$ cat src/rtl/onehot_seq_pkg.sv
// Shared types for the sequencing one-hot decoder.
// Mode encodings match the mode input; state_t drives the top FSM.
package onehot_seq_pkg;

  typedef enum logic [1:0] {
    MODE_DIRECT = 2'b00,
    MODE_SCAN   = 2'b01,
    MODE_SWEEP  = 2'b10,
    MODE_RSVD   = 2'b11
  } mode_t;

  typedef enum logic [1:0] {
    S_IDLE,
    S_DIRECT,
    S_SCAN,
    S_SWEEP
  } state_t;

endpackage

$ cat src/rtl/onehot_seq_decoder_dwell.sv
// Load/decrement dwell counter with terminal-count flag.
// Load has priority; the count stops at zero.
module dwell_counter #(
  parameter int DWELL_W = 8
) (
  input  logic               clk,
  input  logic               rst_n,
  input  logic               load_i,
  input  logic [DWELL_W-1:0] val_i,
  input  logic               dec_i,
  output logic [DWELL_W-1:0] cnt_o,
  output logic               tc_o
);

  logic [DWELL_W-1:0] cnt_q, cnt_d;

  assign tc_o  = (cnt_q == '0);
  assign cnt_o = cnt_q;

  always_comb begin
    cnt_d = cnt_q;
    if (load_i)
      cnt_d = val_i;
    else if (dec_i && !tc_o)
      cnt_d = cnt_q - 1'b1;
  end

  always_ff @(posedge clk or negedge rst_n) begin
    if (!rst_n)
      cnt_q <= '0;
    else
      cnt_q <= cnt_d;
  end

endmodule

$ cat src/rtl/onehot_seq_decoder.sv
// Registered binary-to-one-hot decoder with DIRECT, SCAN and SWEEP modes.
// Any illegal or changed mode drops through IDLE for one cycle.
module onehot_seq_decoder
  import onehot_seq_pkg::*;
#(
  parameter int SEL_W   = 3,
  parameter int DWELL_W = 8
) (
  input  logic                    clk,
  input  logic                    rst_n,
  input  logic                    en,
  input  logic [1:0]              mode,
  input  logic [SEL_W-1:0]        sel_in,
  input  logic [DWELL_W-1:0]      dwell,
  input  logic                    start,
  output logic [(1<<SEL_W)-1:0]   dec_out,
  output logic [SEL_W-1:0]        code_out,
  output logic                    valid,
  output logic                    busy,
  output logic                    done
);

  localparam int OUT_W = 1 << SEL_W;
  localparam logic [OUT_W-1:0] ONE = {{(OUT_W-1){1'b0}}, 1'b1};

  state_t             state_q, state_d;
  logic [SEL_W-1:0]   code_q, code_d;
  logic [OUT_W-1:0]   dec_q, dec_d;
  logic               valid_q, valid_d;
  logic               busy_q, busy_d;
  logic               done_q, done_d;
  logic               ld, dn, tc;
  logic [DWELL_W-1:0] ld_val;
  logic [DWELL_W-1:0] cnt;
  mode_t              mode_e;
  logic               seq_mode;

  assign mode_e = mode_t'(mode);
  assign seq_mode = (state_q == S_SCAN) ? (mode_e == MODE_SCAN)
                                        : (mode_e == MODE_SWEEP);

  dwell_counter #(.DWELL_W(DWELL_W)) u_dwell (
    .clk    (clk),
    .rst_n  (rst_n),
    .load_i (ld),
    .val_i  (ld_val),
    .dec_i  (dn),
    .cnt_o  (cnt),
    .tc_o   (tc)
  );

  always_comb begin
    state_d = S_IDLE;
    code_d  = '0;
    dec_d   = '0;
    valid_d = 1'b0;
    busy_d  = 1'b0;
    done_d  = 1'b0;
    ld      = 1'b1;
    ld_val  = '0;
    dn      = 1'b0;
    if (en && mode_e != MODE_RSVD) begin
      unique case (state_q)
        S_IDLE, S_DIRECT: begin
          if (mode_e == MODE_DIRECT) begin
            state_d = S_DIRECT;
            code_d  = sel_in;
            dec_d   = ONE << sel_in;
            valid_d = 1'b1;
          end else if (state_q == S_IDLE &&
                       (mode_e == MODE_SCAN ||
                        (mode_e == MODE_SWEEP && start))) begin
            state_d = (mode_e == MODE_SCAN) ? S_SCAN : S_SWEEP;
            dec_d   = ONE;
            valid_d = 1'b1;
            busy_d  = 1'b1;
            ld_val  = dwell;
          end
        end
        S_SCAN, S_SWEEP: begin
          if (seq_mode) begin
            if (!tc) begin
              state_d = state_q;
              code_d  = code_q;
              dec_d   = dec_q;
              valid_d = 1'b1;
              busy_d  = 1'b1;
              ld      = 1'b0;
              dn      = 1'b1;
            end else if (state_q == S_SWEEP && (&code_q)) begin
              done_d = 1'b1;
            end else begin
              // Code wraps naturally: OUT_W is exactly 2^SEL_W.
              state_d = state_q;
              code_d  = code_q + 1'b1;
              dec_d   = ONE << code_d;
              valid_d = 1'b1;
              busy_d  = 1'b1;
              ld_val  = dwell;
            end
          end
        end
        default: ;
      endcase
    end
  end

  always_ff @(posedge clk or negedge rst_n) begin
    if (!rst_n) begin
      state_q <= S_IDLE;
      code_q  <= '0;
      dec_q   <= '0;
      valid_q <= 1'b0;
      busy_q  <= 1'b0;
      done_q  <= 1'b0;
    end else begin
      state_q <= state_d;
      code_q  <= code_d;
      dec_q   <= dec_d;
      valid_q <= valid_d;
      busy_q  <= busy_d;
      done_q  <= done_d;
    end
  end

  assign dec_out  = dec_q;
  assign code_out = code_q;
  assign valid    = valid_q;
  assign busy     = busy_q;
  assign done     = done_q;

endmodule
$ cat config.mk
export PLATFORM = ihp-sg13g2
export DESIGN_NAME = onehot_seq_decoder
export DESIGN_NICKNAME = d
export VERILOG_FILES = /design/src/rtl/onehot_seq_pkg.sv /design/src/rtl/onehot_seq_decoder_dwell.sv /design/src/rtl/onehot_seq_decoder.sv
export SDC_FILE = /design/constraint.sdc
export NUM_CORES = 1
export LEC_CHECK = 0
export CAP_MARGIN = 30
export CORE_MARGIN = 20
export CORE_UTILIZATION = 60
export DETAILED_ROUTE_END_ITERATION = 16
export DONT_BUFFER_PORTS = 1
export GPL_ROUTABILITY_DRIVEN = 0
export MAX_ROUTING_LAYER = Metal4
export PLACE_DENSITY = 0.85
export SETUP_SLACK_MARGIN = 0.02
export SYNTH_ARGS = -nofsm -noshare
export SYNTH_HDL_FRONTEND = slang
export SYNTH_SLANG_ARGS = --single-unit
$ cat constraint.sdc
create_clock -name clk -period 2.88 [get_ports clk]
set_input_delay 0.576 -clock clk [delete_from_list [all_inputs] [get_ports clk]]
set_output_delay 0.576 -clock clk [all_outputs]
set_load 0.1 [all_outputs]
[Word-level counts from Yosys, hierarchy flattened]
Index checks and enable logic that the tools add are counted.
Word-level totals
  flip-flop bits (word level): 24
Cells by class
  add/sub/neg operators: 2
  equality and inequality tests: 8
  shift operators: 2
  multiplexer cells: 54
  reduce and logical (&&, ||, !) cells: 15
Operators by type and width (count)
  2-to-1 mux 8 bit: 13
  case mux 8 bit (2 select lines): 2
  2-to-1 mux 1 bit: 24
  << shifter 1 x 3 -> 8 bit, first input constant: 2
  2-to-1 mux 3 bit: 5
  2-to-1 mux 2 bit: 6
  zero test 8 bit: 1
  inequality test 4 bit, second input constant: 2
  subtractor 8 x 1 -> 8 bit, second input constant: 1
  equality test 2 bit, second input constant: 3
  case mux 3 bit (2 select lines): 1
  logical AND 1 bit: 5
  equality test 2 x 1 -> 1 bit, second input constant: 2
  zero test 2 bit: 2
  case mux 1 bit (2 select lines): 2
  case mux 2 bit (2 select lines): 1
  OR reduction 2 bit: 2
  adder 3 x 1 -> 3 bit, second input constant: 1
  AND reduction 3 bit: 1
  inequality test 2 bit, second input constant: 1
  AND reduction 2 bit: 1
  nonzero test 2 bit: 1
  zero test 1 bit: 1
  logical OR 1 bit: 1

[Logic depth before layout (Yosys ltp)]
Gate-level depths: netlist (run 1).
  word-level depth: 9
  mapped depth: 8
  mapped depth without buffers: 5

[By module]
Synthesis (run 1) repeated with hierarchy kept, for this count alone.
Second synthesis, totals
  cell total of the unflattened synthesis: 187
  area total of the unflattened synthesis: 2859.3 µm²
By module, submodules not included
  onehot_seq_decoder: times used 1, cells an instance 135, area each 2013.9 µm²
  dwell_counter: times used 1, cells an instance 52, area each 845.4 µm²

[Least setup slack after synthesis (run 1)]
No wires, ideal clock.
  path kind: input-to-reg
  start: input port mode[1]
  end: register code_q[2], in the netlist code_out[2]
  library setup time: 0.127 ns
  arrival time: 1.310 ns
  data required time: 2.753 ns
  setup slack: 1.443 ns
  stages: 8
  path buffers: 3
  cell sequence: buf_8 -> nor2b_1 -> a22oi_1 -> buf_2 -> or2_1 -> buf_1 -> or3_1 -> o21ai_1
On the way
  longest elaborated chain between the ends: 5
  elaborated cells between the ends (all ways): 11
RTL lines
  from (decl): RTL line onehot_seq_decoder.sv:12  | input logic [1:0] mode,
  equality test 2 bit / equality test 2 x 1 -> 1 bit (equally long branches): RTL line onehot_seq_decoder.sv:40, onehot_seq_decoder.sv:39
  2-to-1 mux 1 bit: RTL line onehot_seq_decoder.sv:39  | assign seq_mode = (state_q == S_SCAN) ? (mode_e == MODE_SCAN)
  2-to-1 mux 3 bit: RTL line onehot_seq_decoder.sv:81  | if (seq_mode) begin
  case mux 3 bit (2 select lines): RTL line onehot_seq_decoder.sv:63  | unique case (state_q)
  2-to-1 mux 3 bit: RTL line onehot_seq_decoder.sv:62  | if (en && mode_e != MODE_RSVD) begin
  to (signal assigned): RTL line onehot_seq_decoder.sv:118  | code_q <= code_d;
  to (decl): RTL line onehot_seq_decoder.sv:27  | logic [SEL_W-1:0] code_q, code_d;
Parallel ways exist; a longest one is shown, timed or not.
A chain may end at the register's enable or synchronous reset.

[Final worst setup path (run 1)]
  start: register code_q[1], in the netlist code_out[1]
  end: register valid_q, in the netlist valid
On the way
  longest elaborated chain between the ends: 7
RTL lines
  AND reduction 3 bit: RTL line onehot_seq_decoder.sv:90  | end else if (state_q == S_SWEEP && (&code_q)) begin
  logical AND 1 bit: RTL line onehot_seq_decoder.sv:90
  2-to-1 mux 1 bit: RTL line onehot_seq_decoder.sv:90
  2-to-1 mux 1 bit: RTL line onehot_seq_decoder.sv:82  | if (!tc) begin
  2-to-1 mux 1 bit: RTL line onehot_seq_decoder.sv:81
  case mux 1 bit (2 select lines): RTL line onehot_seq_decoder.sv:63
  2-to-1 mux 1 bit: RTL line onehot_seq_decoder.sv:62
  named net valid_d: RTL line onehot_seq_decoder.sv:29  | logic valid_q, valid_d;
  to (signal assigned): RTL line onehot_seq_decoder.sv:120  | valid_q <= valid_d;
  to (decl): RTL line onehot_seq_decoder.sv:29
The timed path passes the listed nets, and every way through them passes these cells.

==> flow_summary_export.csv, run 1 <==
group,metric,value,unit
timing,max_freq,0.6785,GHz
timing,maxSlewViolCount,0,
timing,fin_crit_sh,51.18,%
timing,rsz0062_at_grt,"false",
global_routing,antenna_found_initial,0,
clocking,cts_buffers,5,
drt,drt-pass1-iter-count,4,
floorplanning,fp-row-count,16,
timing,max_slew_margin,78.77,%
power,power.leakage,97.29,nW
logic_synthesis,synthTopCellsByArea,"dfrbpq_1 (48%), o21ai_1 (6.3%), nand2_1 (4.8%)",
clocking,insertion_delay,0.20,ns
logic_synthesis,ys_ff_latch,24,
drt,drtAntennaViolNets,0,
floorplanning,io_pins,31,
logic_synthesis,synth_xor_area_share,2.378,%
global_routing,track_usage,7.984,%
logic_synthesis,synthesis.nets,169,
clocking,ctsHoldBuffers,0,
floorplanning,chipHeight,103.8,um
timing,final-setup-viol-count,0,
critical_path,crit_chain,"buf_1 -> and4_1 -> nand4_1 -> nor2b_1 -> nor2_1 -> a21oi_1",
logic_synthesis,muxShareOfSynthArea,0,%
critical_path,slowest_stage,"dfrbpq_1",
critical_path,crit_path_max_incr_delay,0.53,ns
logic_synthesis,synth_seq_area_share,48.15,%
cells_and_area,n_antenna_cell,0,
cells_and_area,fill_cells,203,
critical_path,critical-path-top-delay-family,"simple AND/OR/NAND/NOR gates",
drt,drt-initial-drc-count,71,
timing,fin_crit,1.474,ns
placement,placement.io_buffers,0,
logic_synthesis,syn_area,2442,sq um
drt,via_per_inst,6.877,
cells_and_area,area_growth,-1.114,%
drt,routed_wl,4.108,mm
timing,final_hold_viol_count,0,
logic_synthesis,synth_warnings,1,
cells_and_area,seq_area,1176,sq um
critical_path,cp_num_buf_inv,1,
logic_synthesis,ys.flop_type,"dfrbpq_1",
logic_synthesis,yosysTopAreaCell,"dfrbpq_1",
clocking,clk_pin_slew,0.07,ns
global_routing,grt.overflow.total,0,
cells_and_area,nNetsFinal,174,
floorplanning,die_w,103.8,um
drt,wl_per_cell,26.50,um
power,cellPowerDensity,261.3,nW/um^2
clocking,ctsRootBufferMaster,"buf_2",
global_routing,grt_pass1_vias,1042,
clocking,clockBufferDepth,2,
critical_path,required,2.96,ns
floorplanning,core-area,3832,sq um
timing,final.setup.tns,0,ns
logic_synthesis,netlist_instances,152,
critical_path,arrival,1.56,ns
hold_path,worst_hold_path_type,"flip-flop to flip-flop",
timing,tightest_slew,0.5324,ns
run,maxCapViolations,0,
placement,hpwl,3.319,mm
global_routing,grt_max_degree,25,
floorplanning,die_area,10770,sq um
clocking,clock_sinks,24,
logic_synthesis,avgSynthCellArea,16.07,sq um
cells_and_area,multi_input_area,1129,sq um
global_routing,grt_pass1_wl,6.624,mm
logic_synthesis,synth.distinct_cells,30,
logic_synthesis,synth_top_area_share,48.15,%
clocking,cts_setup_buffers,0,
logic_synthesis,synth_comb_area_leader,"simple AND/OR/NAND/NOR gates",
floorplanning,start_util,63.73,%
timing,setup_ws,1.406,ns
logic_synthesis,synth_compound_area_share,17.97,%
status,status,"finished clean",
critical_path,worst-path-max-fanout,7,
timing,drv_fanout,0,
placement,dp_slack,1.307,ns
critical_path,start_kind,"flip-flop",
clocking,cts_resized,0,
clocking,cts_max_level,2,
critical_path,cp-end-kind,"flip-flop",
drt,via_count,1066,
floorplanning,nWellTaps,0,
critical_path,critPathKind,"flip-flop to flip-flop",
power,ir_worst_vdd,1.594,mV
drt,drcViolationCount,0,
cells_and_area,drive_above_1_share,5.806,%
cells_and_area,post-route-util,63.02,%
timing,final.setup_skew,0.01143,ns
logic_synthesis,synth_simple_gate_area_share,25.86,%
timing,hold_slack,0.3265,ns
clocking,cts_tree,"built",
state kept, by name, summed over array words and instances, names as in the netlist:
signal and cells:
u_dwell.cnt_o 8, code_out 3, state_q 2, valid 1, busy 1, dec_out 8
done 1
cells in the final DEF, fill, tap and decap left out, drive strengths merged, types with 6 or more instances in the layout:
cell type,netlist,layout
and2,9,9
nand2,16,16
dfrbpq,24,24
a21oi,6,6
buf,7,10
nor3,6,6
o21ai,17,17
nor2,12,12
a21o,9,9
nor2b,9,9
a22oi,8,8
final timing paths:
path                                   from     endpoint  slack [ns]  cells after the start
max in group asynchronous             rst_n   dec_out[4]        2.37                      0
min in group asynchronous             rst_n   state_q[1]        0.47                      0
worst min register to register  code_out[0]  code_out[0]        0.33                      2
worst max-delay path            code_out[1]        valid        1.41                      6
worst max register to register  code_out[1]        valid        1.41                      6
worst min-delay path            code_out[0]  code_out[0]        0.33                      2
power breakdown:
part | total, mW | switching [mW] | internal, mW
clock | 0.0988 | 0.0639 | 0.0348
sequential | 0.484 | 0.0228 | 0.462
combinational | 0.0479 | 0.0279 | 0.0200
total | 0.631 | 0.115 | 0.516
synthesized netlist by cell type, types with 2 or more instances:
cell	number
a21o_1	9
a21oi_1	6
a221oi_1	2
a22oi_1	8
and2_1	8
buf_1	2
buf_8	3
dfrbpq_1	24
inv_1	4
nand2_1	16
nand2b_1	3
nand3_1	3
nand4_1	3
nor2_1	12
nor2b_1	9
nor3_1	5
nor4_1	2
o21ai_1	17
or2_1	2
or3_1	2
xnor2_1	2
xor2_1	2
cell type report:
type | instances | share of cell area [%]
sequential | 24 | 48.69
multi-input combinational | 116 | 46.73
clock buffer | 5 | 1.878
inverter | 5 | 1.202
timing repair buffer | 5 | 1.503
cells by family after synthesis:
| group | Yosys count |
|---|---|
| xor+xnor | 4 |
| flops | 24 |
| simple gates | 70 |
| buf+inv | 12 |
| compound gates | 42 |
worst register-to-register path: stages, from the launching register on:
cell and delay (ns):
dfrbpq_1 0.53, buf_1 0.19, and4_1 0.19, nand4_1 0.15
nor2b_1 0.11, nor2_1 0.10, a21oi_1 0.08
stage by stage:
| step | total power, mW | area [sq um] | std cells |
|---|---|---|---|
| floorplan | 0.5350 | 2442 | 152 |
| global placement | 0.5392 | 2370 | 150 |
| detailed placement | 0.5406 | 2370 | 150 |
| CTS | 0.6340 | 2415 | 155 |
| global route | 0.6514 | 2415 | 155 |
| finish | 0.6311 | 2415 | 155 |
routing by layer:
metal   vias to the layer above  wire (um)  share of wire (%)  track usage (%)
Metal5                        -          0                  0                -
Metal4                        0        101                2.5                0
Metal2                      482       2146                 52            15.03
Metal1                      556          -                  -                -
Metal3                       28       1860                 45            8.682
No activity file was read; power rests on OpenSTA's default activity.
==> inputs of run 2 (changes only) <==
==> constraint.sdc (replaced) <==
create_clock -name clk -period 1.5 [get_ports clk]
set_input_delay 0.3 -clock clk [delete_from_list [all_inputs] [get_ports clk]]
set_output_delay 0.3 -clock clk [all_outputs]
set_load 0.1 [all_outputs]
==> run 2 against run 1 <==
  * Combinational power rose by 110%
  * Register-to-register slack got worse by 1.3 ns
  * Final cell count rose by 1.3%
  * Via count rose by 4.0%
  * Worst setup slack got worse by 1.3 ns
  * Total power rose by 93%
  * Count of clock-buffer cells in the layout did not move
  * Clock power rose by 91%
  * Utilization rose by 0.43 points
  * Global-route usage rose by 0.26 points
  * First-iteration DRC count rose by 70%
  * Cell area rose by 0.68%
  * Critical endpoint is now dec_out[0]
==> flow_summary_export.csv, run 2 (same netlist as run 1, synthesis figures left out) <==
group,metric,value,unit
status,status,"finished clean",
clocking,ctsHoldBuffers,0,
clocking,cts_tree,"built",
critical_path,path_common_cell,"o21ai_1",
drt,via_per_inst,7.064,
global_routing,grt_util_metal2,14.89,%
placement,placement.io_buffers,0,
clocking,cts_max_level,2,
timing,max_freq,0.7364,GHz
drt,metal4_length,198,um
critical_path,worst-path-max-fanout,6,
power,p_int,0.9924,mW
drt,drtAntennaViolNets,0,
power,ir_worst_vdd,2.210,mV
floorplanning,start_util,63.73,%
cells_and_area,post-route-util,63.45,%
timing,final.setup.tns,0,ns
drt,drcViolationCount,0,
clocking,ctsRootBufferMaster,"buf_2",
drt,metal3_length,1.993,mm
global_routing,grt_use_metal4,0,%
power,p_comb_share,8.4,%
timing,rsz0062_at_grt,"false",
global_routing,use_metal3,9.426,%
floorplanning,die_w,103.8,um
critical_path,required,1.55,ns
floorplanning,fp-row-count,16,
cells_and_area,final_common_cell,"dfrbpq_1",
power,power.leakage,97.20,nW
cells_and_area,n_antenna_cell,0,
timing,final-setup-viol-count,0,
critical_path,crit_path_max_incr_delay,0.32,ns
cells_and_area,final_cell_mix,"dfrbpq_1 (24), o21ai_1 (17), nand2_1 (16), nor2_1 (12)",
floorplanning,nWellTaps,0,
clocking,clock_sinks,24,
timing,tightest_slew,0.5355,ns
global_routing,grt_pass1_vias,1101,
critical_path,cp-end-kind,"flip-flop",
power,p_switching,0.2239,mW
critical_path,slowest_stage,"nor4_1",
timing,final_hold_viol_count,0,
drt,wl_metal2,2.130,mm
floorplanning,core-area,3832,sq um
timing,setup_ws,0.1420,ns
timing,max_slew_margin,78.64,%
clocking,cts_buffers,5,
timing,hold_slack,0.1777,ns
power,cellPowerDensity,500.3,nW/um^2
placement,hpwl,3.395,mm
cells_and_area,drive_above_1_share,6.369,%
timing,fin_crit,1.358,ns
hold_path,worst_hold_path_type,"input port to flip-flop",
global_routing,grt.overflow.total,0,
cells_and_area,area_growth,-0.4456,%
clocking,clk_pin_slew,0.07,ns
power,swShare,18.41,%
global_routing,track_usage,8.243,%
critical_path,arrival,1.41,ns
power,clkPwrFrac,15.6,%
drt,drt-pass1-iter-count,4,
clocking,clockBufferDepth,2,
critical_path,start_kind,"flip-flop",
floorplanning,chipHeight,103.8,um
floorplanning,die_area,10770,sq um
drt,drt-initial-drc-count,121,
placement,dp_slack,0.2059,ns
critical_path,crit_chain,"nor4_1 -> and2_2 -> o21ai_1 -> buf_1 -> o21ai_1",
cells_and_area,fill_cells,196,
global_routing,grt_busiest_layer,"Metal2",
timing,drv_fanout,0,
timing,maxSlewViolCount,0,
drt,routed_wl,4.322,mm
global_routing,grt_max_degree,25,
drt,via_count,1109,
floorplanning,io_pins,31,
clocking,cts_resized,0,
clocking,cts_setup_buffers,0,
run,maxCapViolations,0,
cells_and_area,nNetsFinal,176,
power,seqPwrFrac,76.0,%
clocking,insertion_delay,0.20,ns
timing,fin_crit_sh,90.53,%
drt,wl_per_cell,27.53,um
global_routing,grt_pass1_wl,6.976,mm
global_routing,antenna_found_initial,0,
critical_path,critPathKind,"flip-flop to flip-flop",
timing,final.setup_skew,0.01529,ns
## run 2: cell count changes in the layout (fill, tap and decap cells not counted), sizes merged
cell and change:
buf +2
## run 2: final timing paths
kind	from	end	slack [ns]	cells after the start
max	u_dwell.cnt_o[4]	dec_out[0]	0.14	5
min	mode[0]	done	0.18	1
max reg2reg	u_dwell.cnt_o[4]	dec_out[0]	0.14	5
min reg2reg	code_out[0]	code_out[0]	0.33	2
max in group asynchronous	rst_n	dec_out[7]	1.26	0
min in group asynchronous	rst_n	code_out[1]	0.19	0
## run 2: routing by layer
layer | share of wire [%] | vias to the layer above
Metal1 | - | 563
Metal2 | 49 | 502
Metal3 | 46 | 44
Metal4 | 4.6 | 0
Metal5 | 0 | -
## run 2: power groups by stage
stage | Clock (mW) | Combinational (mW) | Sequential, mW
6_report | 0.189 | 0.102 | 0.925
5_1_grt | 0.213 | 0.112 | 0.925
4_1_cts | 0.195 | 0.101 | 0.925
3_5_place_dp | 0 | 0.100 | 0.941
3_3_place_gp | 0 | 0.0969 | 0.941
2_1_floorplan | 0 | 0.0820 | 0.945
## run 2: layout make-up
class	count	area, sq um	area share [%]
inverter	5	29.03	1.194
clock buffer	5	45.36	1.866
timing repair buffer	7	52.62	2.164
sequential	24	1176	48.36
multi-input combinational	116	1129	46.42
## run 2: stage by stage
step / cells / total power, mW / instance area, sq um
5_1_grt: 157 / 1.250 / 2431
4_1_cts: 157 / 1.220 / 2431
3_3_place_gp: 152 / 1.037 / 2386
2_1_floorplan: 152 / 1.027 / 2442
6_report: 157 / 1.216 / 2431
3_5_place_dp: 152 / 1.041 / 2386
## run 2: worst max-delay path, delay by kind of cell, from the launching register on
kind / cells / cell delay [ns]
flip-flops: 1 / 0.22
buffers and inverters: 1 / 0.17
AO/OA/AOI/OAI: 2 / 0.28
AND/OR/NAND/NOR: 2 / 0.55
